--- src/rtl/complementary_unit_pkg.sv ---
// Shared nnARM datapath definitions for the complementary unit: word width,
// incrementer group size, the most-negative word and the mode encoding.
package complementary_unit_pkg;
   localparam int WordWidth  = 32;
   localparam int GroupWidth = 4;
   localparam logic [WordWidth-1:0] MostNegative = 32'h8000_0000;
   localparam logic TwosMode = 1'b0;
   localparam logic OnesMode = 1'b1;
endpackage

--- src/rtl/complementary_core.sv ---
// Combinational negation core: bitwise inversion followed by a 4-bit-group
// carry-lookahead incrementer, plus raw zero and overflow detection.
module complementary_core
   import complementary_unit_pkg::*;
(
   input  logic                 mode,
   input  logic [WordWidth-1:0] operand,
   output logic [WordWidth-1:0] result,
   output logic                 zero,
   output logic                 overflow
);
   localparam int Groups = WordWidth / GroupWidth;

   logic [WordWidth-1:0] inv_s;
   logic [Groups-1:0]    group_carry_s;
   logic [Groups-2:0]    group_prop_s;

   assign inv_s = ~operand;
   assign group_carry_s[0] = (mode == TwosMode);

   // An incrementer carries into a group only when every lower bit is one,
   // so the group carry is the injected +1 ANDed with all lower group propagates.
   for (genvar g = 1; g < Groups; g++) begin : g_lookahead
      assign group_carry_s[g] = group_carry_s[0] & (&group_prop_s[g-1:0]);
   end

   for (genvar g = 0; g < Groups; g++) begin : g_group
      logic [GroupWidth-1:0] bits_s;
      logic [GroupWidth-1:0] carry_s;

      assign bits_s     = inv_s[g*GroupWidth +: GroupWidth];
      assign carry_s[0] = group_carry_s[g];

      for (genvar b = 1; b < GroupWidth; b++) begin : g_bit
         assign carry_s[b] = carry_s[b-1] & bits_s[b-1];
      end

      if (g < Groups - 1) begin : g_prop
         assign group_prop_s[g] = &bits_s;
      end

      assign result[g*GroupWidth +: GroupWidth] = bits_s ^ carry_s;
   end

   assign zero     = (result == {WordWidth{1'b0}});
   assign overflow = (mode == TwosMode) && (operand == MostNegative);
endmodule

--- src/rtl/complementary_unit.sv ---
// Registered two's/ones complement unit with one-cycle latency.
// Optional zero/overflow flag ports are enabled by COMPLEMENTARY_FLAGS_EN.
module complementary_unit
   import complementary_unit_pkg::*;
(
   input  logic                 clock,
   input  logic                 reset,
   input  logic                 in_Valid,
   input  logic                 in_OnesComplement,
   input  logic [WordWidth-1:0] in_Operand,
   output logic                 out_Valid,
   output logic [WordWidth-1:0] out_Result
`ifdef COMPLEMENTARY_FLAGS_EN
   ,
   output logic                 out_Zero,
   output logic                 out_Overflow
`endif
);
   logic [WordWidth-1:0] core_result_s;
   logic                 core_zero_s;
   logic                 core_overflow_s;
   logic                 valid_r;
   logic [WordWidth-1:0] result_r;

   complementary_core u_core (
      .mode     (in_OnesComplement),
      .operand  (in_Operand),
      .result   (core_result_s),
      .zero     (core_zero_s),
      .overflow (core_overflow_s)
   );

   // Valid pipeline and result register; result holds across idle cycles.
   always_ff @(posedge clock) begin
      if (!reset) begin
         valid_r  <= 1'b0;
         result_r <= {WordWidth{1'b0}};
      end else begin
         valid_r <= in_Valid;
         if (in_Valid) begin
            result_r <= core_result_s;
         end else begin
            result_r <= result_r;
         end
      end
   end

   assign out_Valid  = valid_r;
   assign out_Result = result_r;

`ifdef COMPLEMENTARY_FLAGS_EN
   logic zero_r;
   logic overflow_r;

   // Status flag registers, loaded alongside the result.
   always_ff @(posedge clock) begin
      if (!reset) begin
         zero_r     <= 1'b0;
         overflow_r <= 1'b0;
      end else if (in_Valid) begin
         zero_r     <= core_zero_s;
         overflow_r <= core_overflow_s;
      end else begin
         zero_r     <= zero_r;
         overflow_r <= overflow_r;
      end
   end

   assign out_Zero     = zero_r;
   assign out_Overflow = overflow_r;
`else
   logic unused_flags_s;
   assign unused_flags_s = core_zero_s ^ core_overflow_s;
`endif
endmodule

--- config.mk ---
export PLATFORM = ihp-sg13g2
export DESIGN_NAME = complementary_unit
export DESIGN_NICKNAME = d
export VERILOG_FILES = /design/src/rtl/complementary_unit_pkg.sv /design/src/rtl/complementary_core.sv /design/src/rtl/complementary_unit.sv
export SDC_FILE = /design/constraint.sdc
export NUM_CORES = 1
export LEC_CHECK = 0
export BUFFER_PORTS_ARGS = -buffer_cell sg13g2_buf_2
export CAP_MARGIN = 15
export CORE_ASPECT_RATIO = 1.75
export CORE_MARGIN = 22
export CORE_UTILIZATION = 40
export CTS_CLUSTER_SIZE = 7
export DETAILED_ROUTE_END_ITERATION = 7
export GPL_ROUTABILITY_DRIVEN = 0
export PLACE_DENSITY_LB_ADDON = 0.08
export SETUP_SLACK_MARGIN = 0.15
export SYNTH_ARGS = -nofsm -noshare
export SYNTH_HDL_FRONTEND = slang
export SYNTH_SLANG_ARGS = --single-unit
--- constraint.sdc ---
create_clock -name clock -period 1.16 [get_ports clock]
set_input_delay 0.232 -clock clock [delete_from_list [all_inputs] [get_ports clock]]
set_output_delay 0.232 -clock clock [all_outputs]
set_load 0.005 [all_outputs]
# After elaboration in Yosys (flattened, before gate mapping)
# Cells that the tools add are included.
# word_totals
out_inout_bits	33
input_bits	36
ff_bits	33
# op_classes
reduce_logical	7
n_bitwise	41
# op_table
operator	n
NOT 32 bit	1
bitwise XOR 4 bit	8
bitwise AND 1 bit	31
AND reduction 28 bit	1
AND reduction 24 bit	1
AND reduction 20 bit	1
AND reduction 16 bit	1
AND reduction 12 bit	1
AND reduction 8 bit	1
AND reduction 4 bit	1
NOT 1 bit	1

# Logic depth before layout (Yosys ltp)
# Gate-level depths: netlist of the first run.
# depth
word_depth	7
ltp_mapped	6

# Modules after synthesis
# Synthesis of the first run repeated with hierarchy kept, for this count alone.
# unflattened
hier_cells	213
hier_area_um2	3939.0
# modules_own_cells
module	cells_each	n_inst	area_each_um2
complementary_unit	107	1	2723.4
complementary_core	106	1	1215.6

# Least setup slack after synthesis of the first run
# No wires, ideal clock.
# synth_path
path_kind	input to register
from	input in_Operand[4]
to	register result_r[28], in the netlist out_Result[28]
path_slack_ns	-0.049
cell_stages	6
t_required_ns	1.037
path_buffers	1
t_arrival_ns	1.087
path_cell_list	or4_1 -> or4_1 -> buf_4 -> nor4_1 -> nand2b_1 -> o21ai_1
# synth_via
elab_chain_cells	4
# synth_rtl
element	line_no	text
from (decl)	complementary_unit.sv:10	input logic [WordWidth-1:0] in_Operand,
NOT 32 bit	complementary_core.sv:18	assign inv_s = ~operand;
AND reduction 28 bit	complementary_core.sv:24	assign group_carry_s[g] = group_carry_s[0] & (&group_prop_s[g-1:0]);
bitwise AND 1 bit	complementary_core.sv:24	
bitwise XOR 4 bit	complementary_core.sv:42	assign result[g*GroupWidth +: GroupWidth] = bits_s ^ carry_s;
to (signal assigned)	complementary_unit.sv:37	result_r <= {WordWidth{1'b0}};
to (signal assigned)	complementary_unit.sv:41	result_r <= core_result_s;
to (signal assigned)	complementary_unit.sv:43	result_r <= result_r;
to (decl)	complementary_unit.sv:23	logic [WordWidth-1:0] result_r;
# Every way passes these cells.
# A chain may end at the register's enable or synchronous reset.

# Final worst setup path of the first run
# layout_path
from	input in_Operand[1]
to	register result_r[24], in the netlist out_Result[24]
# layout_via
elab_chain_cells	4
# layout_rtl
element	line_no
NOT 32 bit	complementary_core.sv:18
AND reduction 24 bit	complementary_core.sv:24
bitwise AND 1 bit	complementary_core.sv:24
bitwise XOR 4 bit	complementary_core.sv:42
# Every way passes these cells.

==> run metrics, run 1 <==
fill cell count 515; Yosys reg bits 33; Hold Path Sink out_Result[16]$_SDFFE_PN0P_; Worst Skew 0 ns; gr ovfl total 0; die area 19700 um2; Metal2 wire length 5510 um; placed inst area 4910 um2; Metal3 wire length 3520 um; FF-to-FF setup slack 0.63 ns; relative slew slack 91.7%; Gate Count Post-Synth 228; input/output buffers 68; Reg clk slew, reported paths 0.04 ns; top sig layer Metal4; post-synth cell types 26; Hold Path Stages 3; RR Endpoint out_Result[2]$_SDFFE_PN0P_; layout net count 434; Synth-to-Final Area Change 49.2%; first-pass GRT wire length 14100 um; CP endpoint kind register; # DRC 0; largest net degree at the start of global routing 9; hold slack final 0.227 ns; share of the synthesized area in the top cell type 44.6%; cts bufs inserted 9; CTS tree done; max-fanout violation count 0; clk buf depth 2; Post-Syn Area per Cell 15.9 um2; Worst-Margin Slew 0.209 ns; core area 8920 um2; ANT cells 0; Final TNS setup 0 ns; IO Pins 69; reg2reg start out_Result[2]$_SDFFE_PN0P_; cell area after layout 5410 um2; Max VDD drop 0.00533 V; DR WL/cell 22.8 um; antenna violations before repair 0; Initial DRC Count 111; DR vias 2148; CTS sink cnt 33; All-Layer GR Usage 6.67%; Final period util 96.8%; cts hold-fix bufs 0; Die W 116 um; RSZ-0062 raised after global routing yes; cell taking the most area after synthesis dfrbpq_1; H-tree depth 3; vias in the first global route 2170; Pwr Density 472 nW/um2; Worst-Skew Late Latency 0.22 ns; Tmin final 1.12 ns; Metal4 wire length 183 um; hold violation count in the final report 0; root buffer cell buf_4; worst hold path type input port to register; Register-to-Register Path Depth 3; static leakage 0.246 uW; Mapped Area 3620 um2; critical path class input port to register; Max Cap Violations 0; Pins Over Slew Limit 0; share of cells above drive strength 1 29.5%; Startpoint Class input port; Initial Util 40.6%; Seq/Total Area, Yosys 44.6%; n_taps 0; First-pass DRT Iterations 4; status finished clean; WP data required 1.27 ns; synth top area cells dfrbpq_1 45%, nand3_1 7.5%, o21ai_1 5.3%; hold_sp in_Operand[16]; row count 33; crit path DAT 1.23 ns; post-route ant nets 0; placed wire-length estimate 7510 um; max frequency 891 MHz; crit-path max FO 7; Yosys warning total 1; Total Wirelength 9210 um; die height 170 um; routed vias/inst 5.33; endpoints failing setup 0
==> state kept, by name, indices dropped and copies added, names as in the netlist <==
name	flops
out_Result	32
out_Valid	1
==> area by class of cell <==
| class | count | area, um2 | share of cell area [%] |
|---|---|---|---|
| sequential | 33 | 1620 | 29.9 |
| inverter | 10 | 54.4 | 1.01 |
| clock buffer | 9 | 131 | 2.42 |
| multi-input combinational | 171 | 1910 | 35.3 |
| tie | 33 | 240 | 4.43 |
| timing repair buffer | 140 | 1420 | 26.2 |
| clock inverter | 7 | 38.1 | 0.705 |
==> cells in the mapped netlist <==
master    instances
mux2_1            1
or4_1             7
nor2_1            8
nor3_2            6
nand2b_1          7
nand3_1          30
buf_4             2
buf_1            11
xor2_1            4
nor3_1            4
inv_1            10
tiehi             1
nand2_1          10
and2_1            3
or2_1             1
nor4_1            9
or3_1             3
a21o_1            3
nand3b_1         12
nor2b_1           8
nor4_2            6
xnor2_1           5
dfrbpq_1         33
nand4_1          11
a21oi_1          12
o21ai_1          21
==> critical path, cell delays in order <==
cell and delay, ns:
buf_16 0.06, nor4_2 0.22, nand3_1 0.12, buf_2 0.11
buf_8 0.09, nor3_2 0.18, a21o_1 0.16, nand3_1 0.06
==> per-stage QoR <==
step | power [uW] | utilization (%) | std cells | setup WS [ns]
finish | 2550 | 60.6 | 403 | 0.0370
global route | 2670 | 60.6 | 403 | -0.00688
CTS | 2560 | 58.4 | 401 | 0.0501
detailed placement | 1950 | 55.1 | 381 | -0.259
global placement | 1950 | 55.1 | 381 | -0.196
floorplan | 1760 | - | 260 | -0.0371
==> how the worst max path moves through the flow <==
stage,startpoint,end,depth (start not counted)
3_5_place_dp,in_OnesComplement,out_Result[18]$_SDFFE_PN0P_,7
2_1_floorplan,in_Operand[4],out_Result[22]$_SDFFE_PN0P_,6
5_1_grt,in_Operand[1],out_Result[21]$_SDFFE_PN0P_,8
3_3_place_gp,in_OnesComplement,out_Result[18]$_SDFFE_PN0P_,7
6_report,in_Operand[1],out_Result[24]$_SDFFE_PN0P_,8
4_1_cts,in_Operand[4],out_Result[31]$_SDFFE_PN0P_,7
==> placed cells by master (no fill, tap or decap), drive strengths merged, types with 10 or more instances in the layout <==
cell type	netlist	layout
nand3	30	30
a21oi	12	12
nor3	10	10
nand2	10	10
dfrbpq	33	33
buf	13	149
o21ai	21	21
inv	10	17
nand4	11	11
nor4	15	15
tiehi	1	33
nand3b	12	12
==> kinds of logic after synthesis <==
logic type	synth area share (%)
AOI/OAI and AO/OA	9.31
muxes	0.501
other	0.200
buffers and inverters	4.51
DFF	44.6
xor gates and xnor gates	3.61
and+or+nand+nor	37.3
==> routing by layer <==
layer / GRT usage (%) / vias to the layer above
Metal1: - / 1181
Metal2: 19.5 / 922
Metal3: 8.74 / 45
Metal4: 0.0741 / 0
Metal5: 0 / -
==> what timing repair did <==
action	4_1_cts	5_1_grt
setup endpoints to repair	20	28
pin swaps	24	22
resized for setup	9	19
setup buffers	4	2
==> power by group <==
group          switching [uW]  internal, uW  total [uW]
clock network             295           302         597
registers                19.4          1610        1630
logic                     164           164         328
Power figures use the tool's default switching activity.
==> inputs of run 2 (changes only) <==
--- a/config.mk
+++ b/config.mk
@@ -7,9 +7,11 @@
 export LEC_CHECK = 0
 export BUFFER_PORTS_ARGS = -buffer_cell sg13g2_buf_2
 export CAP_MARGIN = 15
+export CELL_PAD_IN_SITES_DETAIL_PLACEMENT = 1
+export CELL_PAD_IN_SITES_GLOBAL_PLACEMENT = 2
 export CORE_ASPECT_RATIO = 1.75
 export CORE_MARGIN = 22
-export CORE_UTILIZATION = 40
+export CORE_UTILIZATION = 30
 export CTS_CLUSTER_SIZE = 7
 export DETAILED_ROUTE_END_ITERATION = 7
 export GPL_ROUTABILITY_DRIVEN = 0
==> run metrics, run 2 (same netlist as run 1, synthesis figures left out) <==
core area 11900 um2 (+33%); Worst Slack Setup Final -0.0612 ns (-0.0982 ns); cell mode on critical path or4_1; max frequency 819 MHz (-8.0%); largest net degree at the start of global routing 9 (unchanged); worst hold path type register to register; max reg flops 32 (unchanged); crit-path leading delay family simple AND/OR/NAND/NOR gates; IO Pins 69 (unchanged); root buffer cell buf_8; Worst-Skew Late Latency 0.17 ns (-0.05 ns); commonest non-fill, non-tap cells in the layout 73 x buf_2, 69 x buf_1, 33 x dfrbpq_1, 33 x tiehi, 30 x nand3_1; Hold Path Stages 2 (-1); vias in the first global route 2383 (+9.8%); DR WL/cell 25.7 um (+12%); placed wire-length estimate 8880 um (+18%); Max VDD drop 0.00768 V (+44%); Final period util 105% (+8.5 points); static leakage 0.379 uW (+54%); die area 24100 um2 (+22%); First-pass DRT Iterations 4 (unchanged); clk buf depth 2 (unchanged); first-pass GRT wire length 16600 um (+18%); WP data required 1.21 ns (-0.06 ns); FF-to-FF setup slack 0.65 ns (+0.02 ns); row count 38 (+15%); Initial DRC Count 63 (-43%); Synth-to-Final Area Change 55.0%; CP max stage delay 0.24 ns (+0.02 ns); status finished with violations; relative slew slack 91.9% (+0.23 points); ANT cells 0 (unchanged); # DRC 0 (unchanged); critical path class input port to register; placed inst area 4970 um2 (+1.1%); Place WS -0.266 ns (-0.00683 ns); hold violation count in the final report 0 (unchanged); CP endpoint kind register; crit path DAT 1.27 ns (+0.04 ns); max-fanout violation count 0 (unchanged); CP max-delay cell or4_1; worst path buffer plus inverter count 3 (unchanged); violated checks setup timing; layer with the highest usage Metal2; RSZ-0062 raised after global routing yes; input/output buffers 68 (unchanged); gr ovfl total 0 (unchanged); Worst Skew 0 ns (unchanged); Metal2 Resource Use GR 18.2% (-1.3 points); Die W 127 um (+9.6%); Worst-Margin Slew 0.203 ns (-0.00588 ns); Pwr Density 519 nW/um2 (+9.9%); cell count along the critical path 8 (unchanged); post-route ant nets 0 (unchanged); Pins Over Slew Limit 0 (unchanged); CTS tree done; cts hold-fix bufs 0 (unchanged); Final TNS setup -0.308 ns (-0.308 ns); CTS sink cnt 33 (unchanged); antenna violations before repair 0 (unchanged); Initial Util 30.6% (-10 points); All-Layer GR Usage 6.43% (-0.24 points); die height 189 um (+11%); Metal4 Use GR 0% (-0.074 points); DR vias 2214 (+3.1%); Tmin final 1.22 ns (+0.0982 ns); Register-to-Register Path Depth 3 (unchanged); commonest non-fill, non-tap cell in the layout buf_2; crit-path max FO 5 (-2); cts bufs inserted 9 (unchanged); cell area after layout 5620 um2 (+3.9%); endpoints failing setup 12 (+12); routed vias/inst 5.27 (-1.1%); share of cells above drive strength 1 28.3% (-1.2 points); Total Wirelength 10800 um (+17%); Cell Chain, Critical Path buf_16 -> or4_1 -> or4_1 -> buf_8 -> buf_1 -> nor3_2 -> mux2_1 -> o21ai_1; Reg clk slew, reported paths 0.03 ns (about the same); layout net count 451 (+3.9%); Max Cap Violations 0 (unchanged); n_taps 0 (unchanged); Metal3 global-route usage 8.64% (-0.096 points); Startpoint Class input port; H-tree depth 3 (unchanged)
run 2: changes by cell type in the layout (fill, tap and decap cells not counted), sizes merged:
cell  delta
buf     +17
run 2: tightest hold or removal path: cells and delay by family (launching register included):
family | cells | cell delay [ns]
AND/OR/NAND/NOR | 1 | 0.04
flip-flops | 1 | 0.17
AO/OA/AOI/OAI | 1 | 0.04
run 2: metal layers:
layer / routed length (um) / vias to the layer above
Metal5: 0 / -
Metal4: 36 / 0
Metal3: 4050 / 14
Metal2: 6700 / 986
Metal1: - / 1214
run 2: final timing paths:
check / startpoint / to
max: in_Operand[4] / out_Result[22]$_SDFFE_PN0P_
min: out_Result[27]$_SDFFE_PN0P_ / out_Result[27]$_SDFFE_PN0P_
max reg2reg: out_Result[2]$_SDFFE_PN0P_ / out_Result[2]$_SDFFE_PN0P_
min reg2reg: out_Result[27]$_SDFFE_PN0P_ / out_Result[27]$_SDFFE_PN0P_
run 2: report_power, final:
| part | internal [uW] | switching [uW] |
|---|---|---|
| combinational | 173 | 171 |
| clock | 587 | 351 |
| sequential | 1610 | 20.8 |
| total | 2370 | 542 |
run 2: through the flow:
step           utilization (%)  total power, uW  cells  hold slack, ns
2_1_floorplan                -             1760    260           0.280
3_3_place_gp              41.9             1960    388           0.282
3_5_place_dp              41.9             1960    388           0.287
4_1_cts                   45.7             2930    413           0.284
5_1_grt                   47.4             3040    420           0.303
6_report                  47.4             2920    420           0.292
run 2: timing repair:
| action | in CTS | in global routing |
|---|---|---|
| setup buffers | 9 | 7 |
| resized for setup | 13 | 13 |
| endpoints found under the setup margin | 28 | 29 |
| cloned | 0 | 0 |
| pin swaps | 27 | 20 |
run 2: area by class of cell:
class	count	area [um2]
Fill cell	893	6240
Multi-Input combinational cell	171	1900
Sequential cell	33	1620
Timing Repair Buffer	157	1550
Tie cell	33	240
Clock buffer	9	212
Inverter	10	54.4
Clock inverter	7	38.1
==> inputs of run 3 (changes only) <==
--- a/config.mk
+++ b/config.mk
@@ -15,8 +15,9 @@
 export CTS_CLUSTER_SIZE = 7
 export DETAILED_ROUTE_END_ITERATION = 7
 export GPL_ROUTABILITY_DRIVEN = 0
-export PLACE_DENSITY_LB_ADDON = 0.08
+export PLACE_DENSITY_LB_ADDON = 0.25
 export SETUP_SLACK_MARGIN = 0.15
+export SLEW_MARGIN = 10
 export SYNTH_ARGS = -nofsm -noshare
 export SYNTH_HDL_FRONTEND = slang
 export SYNTH_SLANG_ARGS = --single-unit
==> run metrics, run 3 (same netlist as run 1, synthesis figures left out) <==
First-pass DRT Iterations 4 (unchanged); # placed instances 383 (-1.3%); die area 24100 um2 (unchanged); max frequency 832 MHz (+1.6%); Metal3 wire length 3960 um (-2.2%); cell count along the critical path 7 (-1); root buffer cell buf_8; Metal4 wire length 210 um (+480%); core area 11900 um2 (unchanged); Place WS -0.242 ns (+0.0238 ns); gr ovfl total 0 (unchanged); endpoints failing setup 8 (-4); worst hold path type register to register; cell mode on critical path or4_1; critical path class input port to register; Worst Skew 0 ns (unchanged); Max Cap Violations 0 (unchanged); CP max-delay cell or4_1; first-pass GRT wire length 15900 um (-3.8%); post-route insts no fill 417 (-0.71%); Initial Util 30.6% (unchanged); vias in the first global route 2307 (-3.2%); commonest non-fill, non-tap cell in the layout buf_2; crit-path leading delay family simple AND/OR/NAND/NOR gates; routed vias/inst 5.35 (+1.6%); layer with the highest usage Metal2; largest net degree at the start of global routing 9 (unchanged); n_taps 0 (unchanged); cts bufs inserted 9 (unchanged); post-route ant nets 0 (unchanged); All-Layer GR Usage 6.29% (-0.14 points); CTS sink cnt 33 (unchanged); ANT cells 0 (unchanged); DR vias 2233 (+0.86%); FF-to-FF setup slack 0.64 ns (about the same); antenna violations before repair 0 (unchanged); Die W 127 um (unchanged); Startpoint Class input port; # DRC 0 (unchanged); Final period util 104% (-1.7 points); Critical Path End out_Result[21]$_SDFFE_PN0P_; Initial DRC Count 71 (+13%); Cell Chain, Critical Path buf_8 -> or4_1 -> or4_1 -> buf_8 -> nor4_2 -> or4_1 -> nand3_1; Register-to-Register Path Depth 3 (unchanged); row count 38 (unchanged); CTS tree done; RR Endpoint out_Result[4]$_SDFFE_PN0P_; Synth-to-Final Area Change 58.8%; commonest non-fill, non-tap cells in the layout 71 x buf_2, 63 x buf_1, 33 x dfrbpq_1, 33 x tiehi, 30 x nand3_1; H-tree depth 3 (unchanged); crit path DAT 1.25 ns (-0.02 ns); input/output buffers 68 (unchanged); Pins Over Slew Limit 0 (unchanged); Metal4 Use GR 0% (unchanged); status finished with violations; Max VDD drop 0.00469 V (-39%); Metal2 wire length 6860 um (+2.3%); placed wire-length estimate 8730 um (-1.7%); Worst Slack Setup Final -0.0417 ns (+0.0194 ns); WP data required 1.21 ns (about the same); static leakage 0.379 uW (about the same); layout net count 448 (-0.67%); max reg flops 32 (unchanged); Final TNS setup -0.147 ns (+0.162 ns); hold violation count in the final report 0 (unchanged); Metal2 Resource Use GR 18.2% (unchanged); Reg clk slew, reported paths 0.03 ns (about the same); worst path buffer plus inverter count 2 (-1); max-fanout violation count 0 (unchanged); clk buf depth 2 (unchanged); Pwr Density 512 nW/um2 (-1.4%); IO Pins 69 (unchanged); Worst-Skew Late Latency 0.18 ns (about the same); crit-path max FO 8 (+3); CP max stage delay 0.22 ns (-0.02 ns); Tmin final 1.20 ns (-0.0194 ns); relative slew slack 92.4% (+0.45 points); share of cells above drive strength 1 30.0% (+1.6 points); DR WL/cell 26.4 um (+2.9%); RSZ-0062 raised after global routing yes; Total Wirelength 11000 um (+2.2%); CP endpoint kind register; violated checks setup timing; critical path startpoint in_Operand[4]; Worst-Margin Slew 0.191 ns (-0.0114 ns); reg2reg start out_Result[4]$_SDFFE_PN0P_; die height 189 um (unchanged); Metal3 global-route usage 8.14% (-0.49 points); cts hold-fix bufs 0 (unchanged)
[run 3: what timing repair did]
action	4_1_cts	5_1_grt
endpoints found under the setup margin	24	27
setup buffers	7	11
pin swaps	21	33
gates resized for setup	12	27
[run 3: per-stage QoR]
step / total power (uW) / util (%) / instance area, um2 / hold WS, ns
final: 2950 / 48.5 / 5760 / 0.288
after floorplan: 1760 / - / 3870 / 0.280
after CTS: 2950 / 45.9 / 5440 / 0.284
after global placement: 1960 / 42.0 / 4980 / 0.284
after detailed placement: 1970 / 42.0 / 4980 / 0.286
after global routing: 3070 / 48.5 / 5760 / 0.293
[run 3: how the worst min path moves through the flow]
stage / from / end / slack, ns / cells past startpoint
detailed placement: out_Result[27]$_SDFFE_PN0P_ / out_Result[27]$_SDFFE_PN0P_ / 0.29 / 2
global route: in_Operand[30] / out_Result[30]$_SDFFE_PN0P_ / 0.29 / 3
floorplan: out_Result[23]$_SDFFE_PN0P_ / out_Result[23]$_SDFFE_PN0P_ / 0.28 / 2
CTS: in_Operand[16] / out_Result[16]$_SDFFE_PN0P_ / 0.28 / 3
global placement: out_Result[23]$_SDFFE_PN0P_ / out_Result[23]$_SDFFE_PN0P_ / 0.28 / 2
finish: out_Result[27]$_SDFFE_PN0P_ / out_Result[27]$_SDFFE_PN0P_ / 0.29 / 2
[run 3: report_power, final]
| group | internal [uW] | total (uW) | switching [uW] |
|---|---|---|---|
| Combinational | 193 | 371 | 178 |
| Clock | 586 | 942 | 356 |
| Sequential | 1610 | 1630 | 19.5 |
[run 3: worst register-to-register path, stage by stage, from the launching register on]
cell      delay (ns)
dfrbpq_1        0.18
nor2b_1         0.10
a21oi_1         0.04
nor2_1          0.07
[run 3: routing by layer]
| metal | vias to the layer above | share of wire, % |
|---|---|---|
| Metal5 | - | 0 |
| Metal4 | 0 | 1.9 |
| Metal3 | 35 | 36 |
| Metal2 | 986 | 62 |
| Metal1 | 1212 | - |
[run 3: final cells by class]
cell class                 instances  area (um2)
sequential                        33        1620
inverter                          10        54.4
multi-input combinational        171        1920
timing repair buffer             154        1670
clock inverter                     7        38.1
clock buffer                       9         212
fill                             868        6100
tie                               33         240
